File: config.mk
export PLATFORM = ihp-sg13g2
export DESIGN_NAME = settle_timer
export DESIGN_NICKNAME = d
export VERILOG_FILES = /design/src/rtl/mux_sweep_pkg.sv /design/src/rtl/mux_sweep_checker_settle_timer.sv
export SDC_FILE = /design/constraint.sdc
export NUM_CORES = 1
export LEC_CHECK = 0
export BUFFER_PORTS_ARGS = -buffer_cell sg13g2_buf_2
export CAP_MARGIN = 10
export CORE_AREA = 24 24 87 90
export DETAILED_ROUTE_END_ITERATION = 16
export DIE_AREA = 0 0 111 114
export PLACE_DENSITY = 0.31
export SETUP_SLACK_MARGIN = 0.3
export SLEW_MARGIN = 20
export SYNTH_ARGS = -nofsm -noshare
export SYNTH_HDL_FRONTEND = slang
export SYNTH_SLANG_ARGS = --single-unit
File: constraint.sdc
create_clock -name clk -period 1.2 [get_ports clk]
set_clock_uncertainty 0.2 [all_clocks]
set_input_delay 0.18 -clock clk [delete_from_list [all_inputs] [get_ports clk]]
set_output_delay 0.18 -clock clk [all_outputs]
set_load 0.01 [all_outputs]
File: src/rtl/mux_sweep_pkg.sv
// Shared types and constants for the 8:1 mux sweep checker.
package mux_sweep_pkg;

    localparam int unsigned ROWS  = 8;
    localparam int unsigned SEL_W = 3;
    localparam int unsigned CNT_W = 4;

    typedef enum logic [1:0] {
        IDLE   = 2'd0,
        WAIT   = 2'd1,
        SAMPLE = 2'd2,
        DONE   = 2'd3
    } state_e;

endpackage

File: src/rtl/mux_sweep_checker_settle_timer.sv
// Loadable down-counter that paces how long each select row is held.
module settle_timer
    import mux_sweep_pkg::*;
(
    input  logic             clk,
    input  logic             rst_n,
    input  logic             load_i,
    input  logic             dec_i,
    input  logic [CNT_W-1:0] value_i,
    output logic             zero_o
);

    logic [CNT_W-1:0] cnt_q;

    // Load wins over decrement; the count parks at zero until reloaded.
    always_ff @(posedge clk or negedge rst_n) begin
        if (!rst_n) begin
            cnt_q <= '0;
        end else if (load_i) begin
            cnt_q <= value_i;
        end else if (dec_i && (cnt_q != '0)) begin
            cnt_q <= cnt_q - 1'b1;
        end
    end

    assign zero_o = (cnt_q == '0);

endmodule

* Word level (Yosys, flattened, before mapping)
Cells that the tools add are included.
Storage, ports and cells: memory bits (writable) 0, bits in latches 0, memories 0, output and inout port bits 1, logic and storage cells 8, bits in registers 4, bits of input ports 8, ROM bits 0
Operators by class: equal/unequal tests 0, reduce and logical (&&, ||, !) cells 4, shifts and indexed selects 0, divide/modulo/power cells 0, mux-type cells 2, bitwise logic cells 0, add/sub/neg operators 1, multiply operators 0, $lt $le $gt $ge 0
Operators by type and width (number):
- $mux W4 | 2
- $logic_not A4 Y1 | 1
- $reduce_bool A4 Y1 | 1
- $sub A4 B1 Y4 const B | 1
- $reduce_bool A2 Y1 | 1
- $logic_and A1 B1 Y1 | 1

* Logic depth before layout (Yosys ltp)
Gate-level depths: netlist (run 1).
depth in word-level cells 4, depth in mapped cells 3, mapped depth without buffers 3

* Least setup slack after synthesis (run 1)
No wires, ideal clock.
path kind reg2reg, start point register cnt_q[1], end point register cnt_q[0], path buffers 0, data arrival time 0.607 ns, data required time 0.878 ns, slack 0.271 ns, cell stages (with the launch flop) 4, period minus slack after synthesis 0.929 ns, library setup time 0.122 ns, cell sequence dfrbpq_1 nor4_2 o21ai_1 mux2_1
On the way: longest elaborated chain between the ends 3
Ends and longest elaborated chain:
- from (decl) | RTL line mux_sweep_checker_settle_timer.sv:13 | logic [CNT_W-1:0] cnt_q;
- from (signal assigned) | RTL line mux_sweep_checker_settle_timer.sv:20 | cnt_q <= value_i;
- from (signal assigned) | RTL line mux_sweep_checker_settle_timer.sv:22 | cnt_q <= cnt_q - 1'b1;
- $reduce_bool A4 Y1 | RTL line mux_sweep_checker_settle_timer.sv:21 | end else if (dec_i && (cnt_q != '0)) begin
- $logic_and A1 B1 Y1 | RTL line mux_sweep_checker_settle_timer.sv:21
- $reduce_bool A2 Y1 (no line)
Every way passes these cells. A chain may end at the register's enable or synchronous reset.

* Worst setup path in the final report (run 1)
start point register cnt_q[2], end point output zero_o
On the way: longest elaborated chain between the ends 1
Ends and longest elaborated chain:
- $logic_not A4 Y1 | RTL line mux_sweep_checker_settle_timer.sv:26 | assign zero_o = (cnt_q == '0);
- to (decl) | RTL line mux_sweep_checker_settle_timer.sv:10 | output logic zero_o
Every way passes these cells.

==> results of run 1 <==
[path summary, 6_finish.rpt]
check / end / slack [ps] / depth (start not counted)
setup / recovery: zero_o / 210 / 2
max in group asynchronous: cnt_q[2] / 740 / 1
hold / removal: cnt_q[1] / 20 / 3
hold reg to reg: cnt_q[1] / 180 / 2
min in group asynchronous: cnt_q[3] / 40 / 1
setup reg to reg: cnt_q[1] / 210 / 4
[final cells by class]
class,instances,share of cell area
Clock buffer,4,0.05901
Inverter,1,0.009317
Multi-Input combinational cell,19,0.3447
Sequential cell,4,0.3478
Timing Repair Buffer,15,0.2391
[critical path, delay by kind of cell (launching register included)]
family	cells	cell delay [ps]
buffers and inverters	1	120
AND/OR/NAND/NOR	1	150
flip-flops	1	200
[per-stage QoR]
stage | setup slack [ps] | power (mW)
2_1_floorplan | 297.2 | 0.2301
3_3_place_gp | 264.3 | 0.2517
3_5_place_dp | 267.2 | 0.2502
4_1_cts | 188.5 | 0.3579
5_1_grt | 156.7 | 0.3766
6_report | 207.8 | 0.3593
[metal layers]
metal   up-vias  part of all wire  global-route usage
Metal4        0                 0                   0
Metal5        -                 0                   0
Metal2       97              0.37             0.02160
Metal1      127                 -                   -
Metal3        0              0.62             0.02813
[what timing repair did]
action / 4_1_cts / 5_1_grt
endpoints found under the hold margin: 1 / 0
setup buffers: 4 / 2
hold buffers: 1 / 0
resized for setup: 2 / 0
pin swaps: 1 / 2
setup endpoints to repair: 3 / 5
[placed cells by master, fill, tap and decap left out, types with 2 or more instances in the layout]
cell type / instances
buf_2: 11
nand2_1: 2
nor2_1: 2
buf_1: 6
o21ai_1: 3
dfrbpq_2: 4
nand2b_1: 2
[power breakdown]
part / internal (mW) / switching (mW)
Clock: 0.0582 / 0.0384
Sequential: 0.199 / 0.0101
Combinational: 0.0314 / 0.0217
Total: 0.289 / 0.0701
[cells by family after synthesis]
kind of cell	count (synthesis)
muxes	1
DFF	4
AOI/OAI and AO/OA	5
and+or+nand+nor	13
buffers and inverters	1
==> impl_metrics.tcl, run 1 <==
set metrics [dict create \
    hold_path_class "input pin to flip-flop" \
    dr.pass1.iters 3 \
    setup_viol 0 \
    path_clk_slew_ps 40 \
    antenna_cells 0 \
    fp.dieW_um 111 \
    grt_pass1_vias 274 \
    power_density_mw_per_mm2 615.0 \
    cts_tree "built" \
    nNetsFinal 52 \
    rsz0062_at_grt "yes" \
    p_leak_nw 200.5 \
    wl_metal4_um 0 \
    clk_latency_ps 140 \
    io_buffer_count 8 \
    avgSynthCellArea_um2 16.78 \
    grt-ovfl-total 0 \
    top_register "cnt_q" \
    h-tree-depth 1 \
    synth.top_cells.by_count "dfrbpq_1, o21ai_1, nand2_1, nand2b_1, nor2_1" \
    required_ps 820 \
    wl_metal2_um 390 \
    hpwl_um 806 \
    cpMaxStageDelayCell "dfrbpq_2" \
    antenna_found_initial 0 \
    yosys.area_share.simple 0.3379 \
    coreArea_mm2 0.003803 \
    hold_viol 0 \
    yosysTopAreaCellShare 0.4865 \
    synthesis.instances 24 \
    route.metal3.wl_um 650 \
    drtAntennaViolNets 0 \
    multi_input_area_um2 201.4 \
    yosysWarnings 1 \
    cts_root_buf "buf_2" \
    dieArea_mm2 0.01265 \
    drv_fanout 0 \
    drtIter0Drc 10 \
    max_cap_viol_count 0 \
    placed_area_um2 479.0 \
    worstMarginPinSlew_ps 123.5 \
    finalSetupTns_ps 0 \
    synthMuxAreaShare 0.04505 \
    syn-num-nets 32 \
    irDropWorstVdd_uv 2831 \
    ys.flop_type "dfrbpq_1" \
    drt-vias-per-instance 5.209 \
    grt_use_total 0.01274 \
    finalInstanceArea_um2 584.2 \
    start_util 0.1059 \
    fmax_mhz 1008 \
    min_period_ps 992.2 \
    stdcell_count 43 \
    critPathKind "flip-flop to primary output" \
    crit_fanout 4 \
    r2r-start "cnt_q[0]" \
    gp_congestion 0.4850 \
    seq_area_um2 203.2 \
    holdWs_ps 17.33 \
    period_share 0.8269 \
    cp.arrival_ps 610 \
    cp_cell_sequence "nor4_2 -> buf_2" \
    synthTopCellsByArea "dfrbpq_1, o21ai_1, nor4_2" \
    clockBufferDepth 2 \
    io_pins 9 \
    ys_ff_latch 4 \
    drcViolationCount 0 \
    synth_most_common_cell "dfrbpq_1" \
    std_cell_rows 16 \
    endpoint_kind "primary output" \
    synthXorXnorAreaFrac 0 \
    top_regs "cnt_q x4" \
    die_h_um 114 \
    wl_um 1041 \
    critical-path-max-stage-delay_ps 200 \
    area_growth_syn_to_layout_pct 45.05 \
    final_util 0.1536 \
    synth_cell_type_count 16 \
    via_count 224 \
    outcome "finished, final reports clean" \
    clock-sinks 4 \
    yosysSeqAreaShare 0.4865 \
    drive_gt1_frac 0.4419 \
    syn_area_um2 402.8 \
    start_kind "flip-flop" \
    dp.cells 32 \
    cts_buffers 3 \
    yosysTopAreaCell "dfrbpq_1" \
    synth_comb_area_leader "simple AND/OR/NAND/NOR gates" \
    min_from "value_i[1]" \
    synth-compound-area-share 0.1170 \
    critPathLaunch "cnt_q[2]" \
    slew_headroom 0.9507 \
    fillers 298 \
    grt_max_degree 9 \
    grt_pass1_wl_um 1540 \
    wl_per_cell_um 24.21 \
    taps 0 \
    final_max_slew_viol_count 0 \
    largest_reg_flops 4 \
]
No activity file was read; power rests on OpenSTA's default activity.
==> run 2: changes to the inputs <==
==> constraint.sdc (replaced) <==
create_clock -name clk -period 0.8 [get_ports clk]
set_clock_uncertainty 0.2 [all_clocks]
set_input_delay 0.12 -clock clk [delete_from_list [all_inputs] [get_ports clk]]
set_output_delay 0.12 -clock clk [all_outputs]
set_load 0.01 [all_outputs]
==> run 2 against run 1 <==
  * Sequential cell count stayed put
  * Power is 45% higher
  * Sequential power is 48% higher
  * The flow now finishes with violations (negative hold slack, negative setup slack)
  * Highest routed layer unchanged
  * Core utilization is 0.57 points higher
==> impl_metrics.tcl, run 2 (synthesis results as in run 1) <==
set metrics [dict create \
    pre_cts_slack_ps -101.4 \
    via_count 235 \
    drtIter0Drc 11 \
    fillers 292 \
    dr.pass1.iters 2 \
    intPower_mw 0.4216 \
    fp.dieW_um 111 \
    placed_area_um2 546.1 \
    io_buffer_count 8 \
    holdWs_ps -38.91 \
    fmax_mhz 1019 \
    grt-ovfl-total 0 \
    path_clk_slew_ps 30 \
    critPathBufInv 2 \
    cpMaxStageDelayCell "dfrbpq_2" \
    wl_per_cell_um 22.94 \
    antenna_found_initial 0 \
    top_regs "cnt_q x4" \
    finalInstanceArea_um2 606.0 \
    start_util 0.1059 \
    outcome "finished, violations left" \
    endpoint_kind "primary output" \
    cp_cell_sequence "nor4_2 -> buf_1 -> buf_2" \
    setup_viol 5 \
    p_switching_mw 0.09771 \
    coreArea_mm2 0.003803 \
    period_share 1.226 \
    hold_viol 7 \
    clock-sinks 4 \
    seqPwrFrac 0.595 \
    power_density_mw_per_mm2 857.3 \
    grt_max_degree 7 \
    rsz0062_at_grt "yes" \
    route.metal3.wl_um 628 \
    taps 0 \
    required_ps 480 \
    wl_metal2_um 450 \
    io_pins 9 \
    critical-path-max-stage-delay_ps 190 \
    cts_tree "built" \
    grt_use_total 0.01323 \
    grt_pass1_wl_um 1605 \
    cp.arrival_ps 660 \
    hpwl_um 916.7 \
    irDropWorstVdd_uv 7465 \
    crit_fanout 3 \
    antenna_cells 0 \
    area_growth_syn_to_layout_pct 50.45 \
    final_max_slew_viol_count 0 \
    drt-vias-per-instance 5.000 \
    drtAntennaViolNets 0 \
    p_leak_nw 199.8 \
    top_register "cnt_q" \
    worstMarginPinSlew_ps 130.1 \
    drive_gt1_frac 0.4255 \
    final_common_cell "buf_2" \
    nNetsFinal 57 \
    hold_path_class "input pin to flip-flop" \
    die_h_um 114 \
    wl_um 1078 \
    grt_pass1_vias 259 \
    power_frac_comb 0.173 \
    cp_top_family "flip-flops" \
    std_cell_rows 16 \
    cts_root_buf "buf_2" \
    largest_reg_flops 4 \
    min_period_ps 981.2 \
    pwr-share-clk 0.232 \
    drcViolationCount 0 \
    failed_checks "negative hold slack, negative setup slack" \
    clockBufferDepth 2 \
    final_util 0.1594 \
    multi_input_area_um2 208.7 \
    drv_fanout 0 \
    swShare 0.1881 \
    start_kind "flip-flop" \
    h-tree-depth 1 \
    critPathKind "flip-flop to primary output" \
    dieArea_mm2 0.01265 \
    fin_ws_ps -181.2 \
    max_cap_viol_count 0 \
    slew_headroom 0.9481 \
    clk_latency_ps 130 \
    cts_buffers 3 \
    seq_area_um2 201.4 \
    most-common-layout-cells "buf_2, buf_1, o21ai_1, dfrbpq_2" \
    finalSetupTns_ps -559.0 \
    gp_congestion 0.4777 \
    wl_metal4_um 0 \
]
==> run 2: cell count changes in the layout (fill, tap and decap cells not counted), sizes merged <==
cell	change
buf	+5
dlygate4sd3	-1
==> run 2: repair_timing <==
action / in CTS / in global routing
pin swaps: 3 / 3
gates cloned: 0 / 0
gates resized for setup: 2 / 1
endpoints found under the setup margin: 5 / 5
setup buffers: 1 / 2
hold endpoints to repair: 7 / 7
==> run 2: through the flow <==
| stage | hold slack [ps] | power, mW | cells |
|---|---|---|---|
| CTS | -31.74 | 0.5198 | 45 |
| floorplan | -0.9796 | 0.3453 | 24 |
| global route | -26.95 | 0.5496 | 47 |
| detailed placement | 109.5 | 0.3922 | 41 |
| global placement | 88.77 | 0.3927 | 41 |
| finish | -38.91 | 0.5196 | 47 |
==> run 2: power by group through the flow <==
stage | Clock [mW] | Combinational [mW] | Sequential [mW]
finish | 0.120 | 0.0900 | 0.309
global route | 0.137 | 0.101 | 0.311
CTS | 0.124 | 0.0863 | 0.310
detailed placement | 0 | 0.0823 | 0.310
global placement | 0 | 0.0833 | 0.309
floorplan | 0 | 0.0350 | 0.310
==> run 2: worst reg2reg max path: stages (launching register included) <==
cell	delay [ps]
dfrbpq_2	190
nor4_2	160
buf_1	110
o21ai_1	60
mux2_1	110
==> run 2: path summary, 6_finish.rpt <==
check                      cells past startpoint        from  slack [ps]  endpoint
hold reg to reg                                3    cnt_q[3]         200  cnt_q[3]
max in group asynchronous                      1       rst_n         390  cnt_q[3]
hold / removal                                 3  value_i[3]         -40  cnt_q[3]
min in group asynchronous                      1       rst_n         -10  cnt_q[1]
setup / recovery                               3    cnt_q[1]        -180    zero_o
setup reg to reg                               4    cnt_q[1]        -150  cnt_q[0]
==> run 2: layout make-up <==
class / count / area share
flip-flops and latches: 4 / 0.3323
multi-input cells: 19 / 0.3443
clock buffers: 3 / 0.04491
inverters: 1 / 0.008982
repair buffers: 20 / 0.2695
==> run 2: layer usage <==
metal,track usage,up-vias,part of all wire
Metal5,0,-,0
Metal4,0,0,0
Metal3,0.02984,0,0.58
Metal2,0.02160,99,0.42
Metal1,-,136,-
==> run 3: changes to the inputs <==
--- a/config.mk
+++ b/config.mk
@@ -10,8 +10,8 @@
 export CORE_AREA = 24 24 87 90
 export DETAILED_ROUTE_END_ITERATION = 16
 export DIE_AREA = 0 0 111 114
+export HOLD_SLACK_MARGIN = 0.03
 export PLACE_DENSITY = 0.31
-export SETUP_SLACK_MARGIN = 0.3
 export SLEW_MARGIN = 20
 export SYNTH_ARGS = -nofsm -noshare
 export SYNTH_HDL_FRONTEND = slang
==> run 3 against run 2 <==
  * The flow still finishes with violations (negative hold slack, negative setup slack)
  * Combinational power increased by 11%
  * Register-to-register slack lost 20 ps
  * Count of clock-buffer cells in the layout up 1
  * Via count rose by 6.0%
  * Core utilization rose by 0.81 points
  * Critical path depth stayed put
  * Power up 6.2%
  * Setup slack lost 20 ps
  * Non-clock buffer count up 2
  * Global-route usage rose by 0.22 points
==> impl_metrics.tcl, run 3 (synthesis results as in run 1) <==
set metrics [dict create \
    rr_worst_depth 4 \
    cts_buffers 3 \
    drtIter0Drc 14 \
    holdWs_ps -38.75 \
    r2r-start "cnt_q[2]" \
    cp_cell_sequence "nor4_2 -> buf_1 -> buf_2" \
    antenna_cells 0 \
    via_count 249 \
    grt-ovfl-total 0 \
    outcome "finished, violations left" \
    path_clk_slew_ps 30 \
    max_cap_viol_count 0 \
    seq_area_um2 199.6 \
    period_share 1.252 \
    rsz0062_at_grt "yes" \
    final_common_cell "buf_2" \
    clk_latency_ps 140 \
    hpwl_um 889.9 \
    reg2reg_to "cnt_q[0]" \
    die_h_um 114 \
    fmax_mhz 998.7 \
    grt_pass1_vias 313 \
    coreArea_mm2 0.003803 \
    drtAntennaViolNets 0 \
    grt_pass1_wl_um 1929 \
    dr.pass1.iters 4 \
    h-tree-depth 1 \
    clock-sinks 4 \
    worstMarginPinSlew_ps 142.0 \
    gp_congestion 0.4887 \
    worst-r2r-setup-slack_ps -170 \
    grt_use_total 0.01545 \
    wl_um 1144 \
    io_buffer_count 8 \
    nNetsFinal 59 \
    p_leak_nw 197.7 \
    critical-path-max-stage-delay_ps 190 \
    hold_viol 4 \
    holdPathStages 3 \
    multi_input_area_um2 208.7 \
    power_density_mw_per_mm2 866.7 \
    fillers 294 \
    final_max_slew_viol_count 0 \
    drive_gt1_frac 0.4000 \
    top_register "cnt_q" \
    start_kind "flip-flop" \
    cpMaxStageDelayCell "dfrbpq_2" \
    min_period_ps 1001 \
    crit_fanout 2 \
    cp_top_family "flip-flops" \
    dp.cells 41 \
    wl_per_cell_um 22.88 \
    taps 0 \
    dieArea_mm2 0.01265 \
    failed_checks "negative hold slack, negative setup slack" \
    io_pins 9 \
    start_util 0.1059 \
    cts_tree "built" \
    most-common-layout-cells "buf_2, buf_1, o21ai_1" \
    cp.arrival_ps 680 \
    fp.dieW_um 111 \
    required_ps 480 \
    finalInstanceArea_um2 636.9 \
    hold_path_class "input pin to flip-flop" \
    irDropWorstVdd_uv 1479 \
    top_regs "cnt_q x4" \
    cts_root_buf "buf_2" \
    setup_viol 5 \
    drv_fanout 0 \
    largest_reg_flops 4 \
    critPathBufInv 2 \
    endpoint_kind "primary output" \
    critPathKind "flip-flop to primary output" \
    power_mw 0.5519 \
    stdcell_count 50 \
    min_to "cnt_q[3]" \
    antenna_found_initial 0 \
    placed_area_um2 546.1 \
    drt-vias-per-instance 4.980 \
    min_from "value_i[3]" \
    grt_max_degree 8 \
    area_growth_syn_to_layout_pct 58.11 \
    slew_headroom 0.9434 \
    drcViolationCount 0 \
    clockBufferDepth 2 \
    fin_ws_ps -201.3 \
    std_cell_rows 16 \
    holdBufCountCts 1 \
]
[run 3: worst max path at each step]
stage	to	cells after the start	slack, ps	start
5_1_grt	zero_o	3	-270	cnt_q[0]
4_1_cts	zero_o	3	-220	cnt_q[2]
3_3_place_gp	cnt_q[1]	3	-160	cnt_q[0]
2_1_floorplan	cnt_q[0]	3	-100	cnt_q[0]
6_report	zero_o	3	-200	cnt_q[2]
3_5_place_dp	cnt_q[1]	3	-130	cnt_q[0]
[run 3: layer usage]
metal	wire length, µm	global-route usage	vias up
Metal1	-	-	140
Metal2	457	0.02892	104
Metal3	674	0.03211	5
Metal4	13	0	0
Metal5	0	0	-
[run 3: stage by stage]
step | setup slack [ps] | util | setup TNS, ps
3_5_place_dp | -129.4 | 0.1436 | -448.8
3_3_place_gp | -159.7 | 0.1436 | -384.8
6_report | -201.3 | 0.1675 | -819.6
4_1_cts | -220.8 | 0.1670 | -893.5
5_1_grt | -266.5 | 0.1675 | -1111
2_1_floorplan | -102.8 | - | -193.1
[run 3: where the power goes]
| part | internal (mW) | switching (mW) |
|---|---|---|
| combinational | 0.0559 | 0.0440 |
| sequential | 0.296 | 0.0101 |
| clock | 0.0873 | 0.0588 |
| total | 0.439 | 0.113 |
[run 3: layout make-up]
type	count	area share
multi-input cells	19	0.3276
flip-flops and latches	4	0.3134
inverters	1	0.008547
clock buffers	4	0.05413
repair buffers	22	0.2963
[run 3: tightest hold or removal path, delay by kind of cell]
kind                   cells  cell delay, ps
buffers and inverters      1              60
and+or+nand+nor            1              50
AOI/OAI and AO/OA          1              40
[run 3: repair_timing]
action,CTS,global route
pin swaps,5,1
hold endpoints to repair,8,4
gates resized for setup,2,1
setup buffers,4,0
gates cloned,0,0
endpoints found under the setup margin,5,5
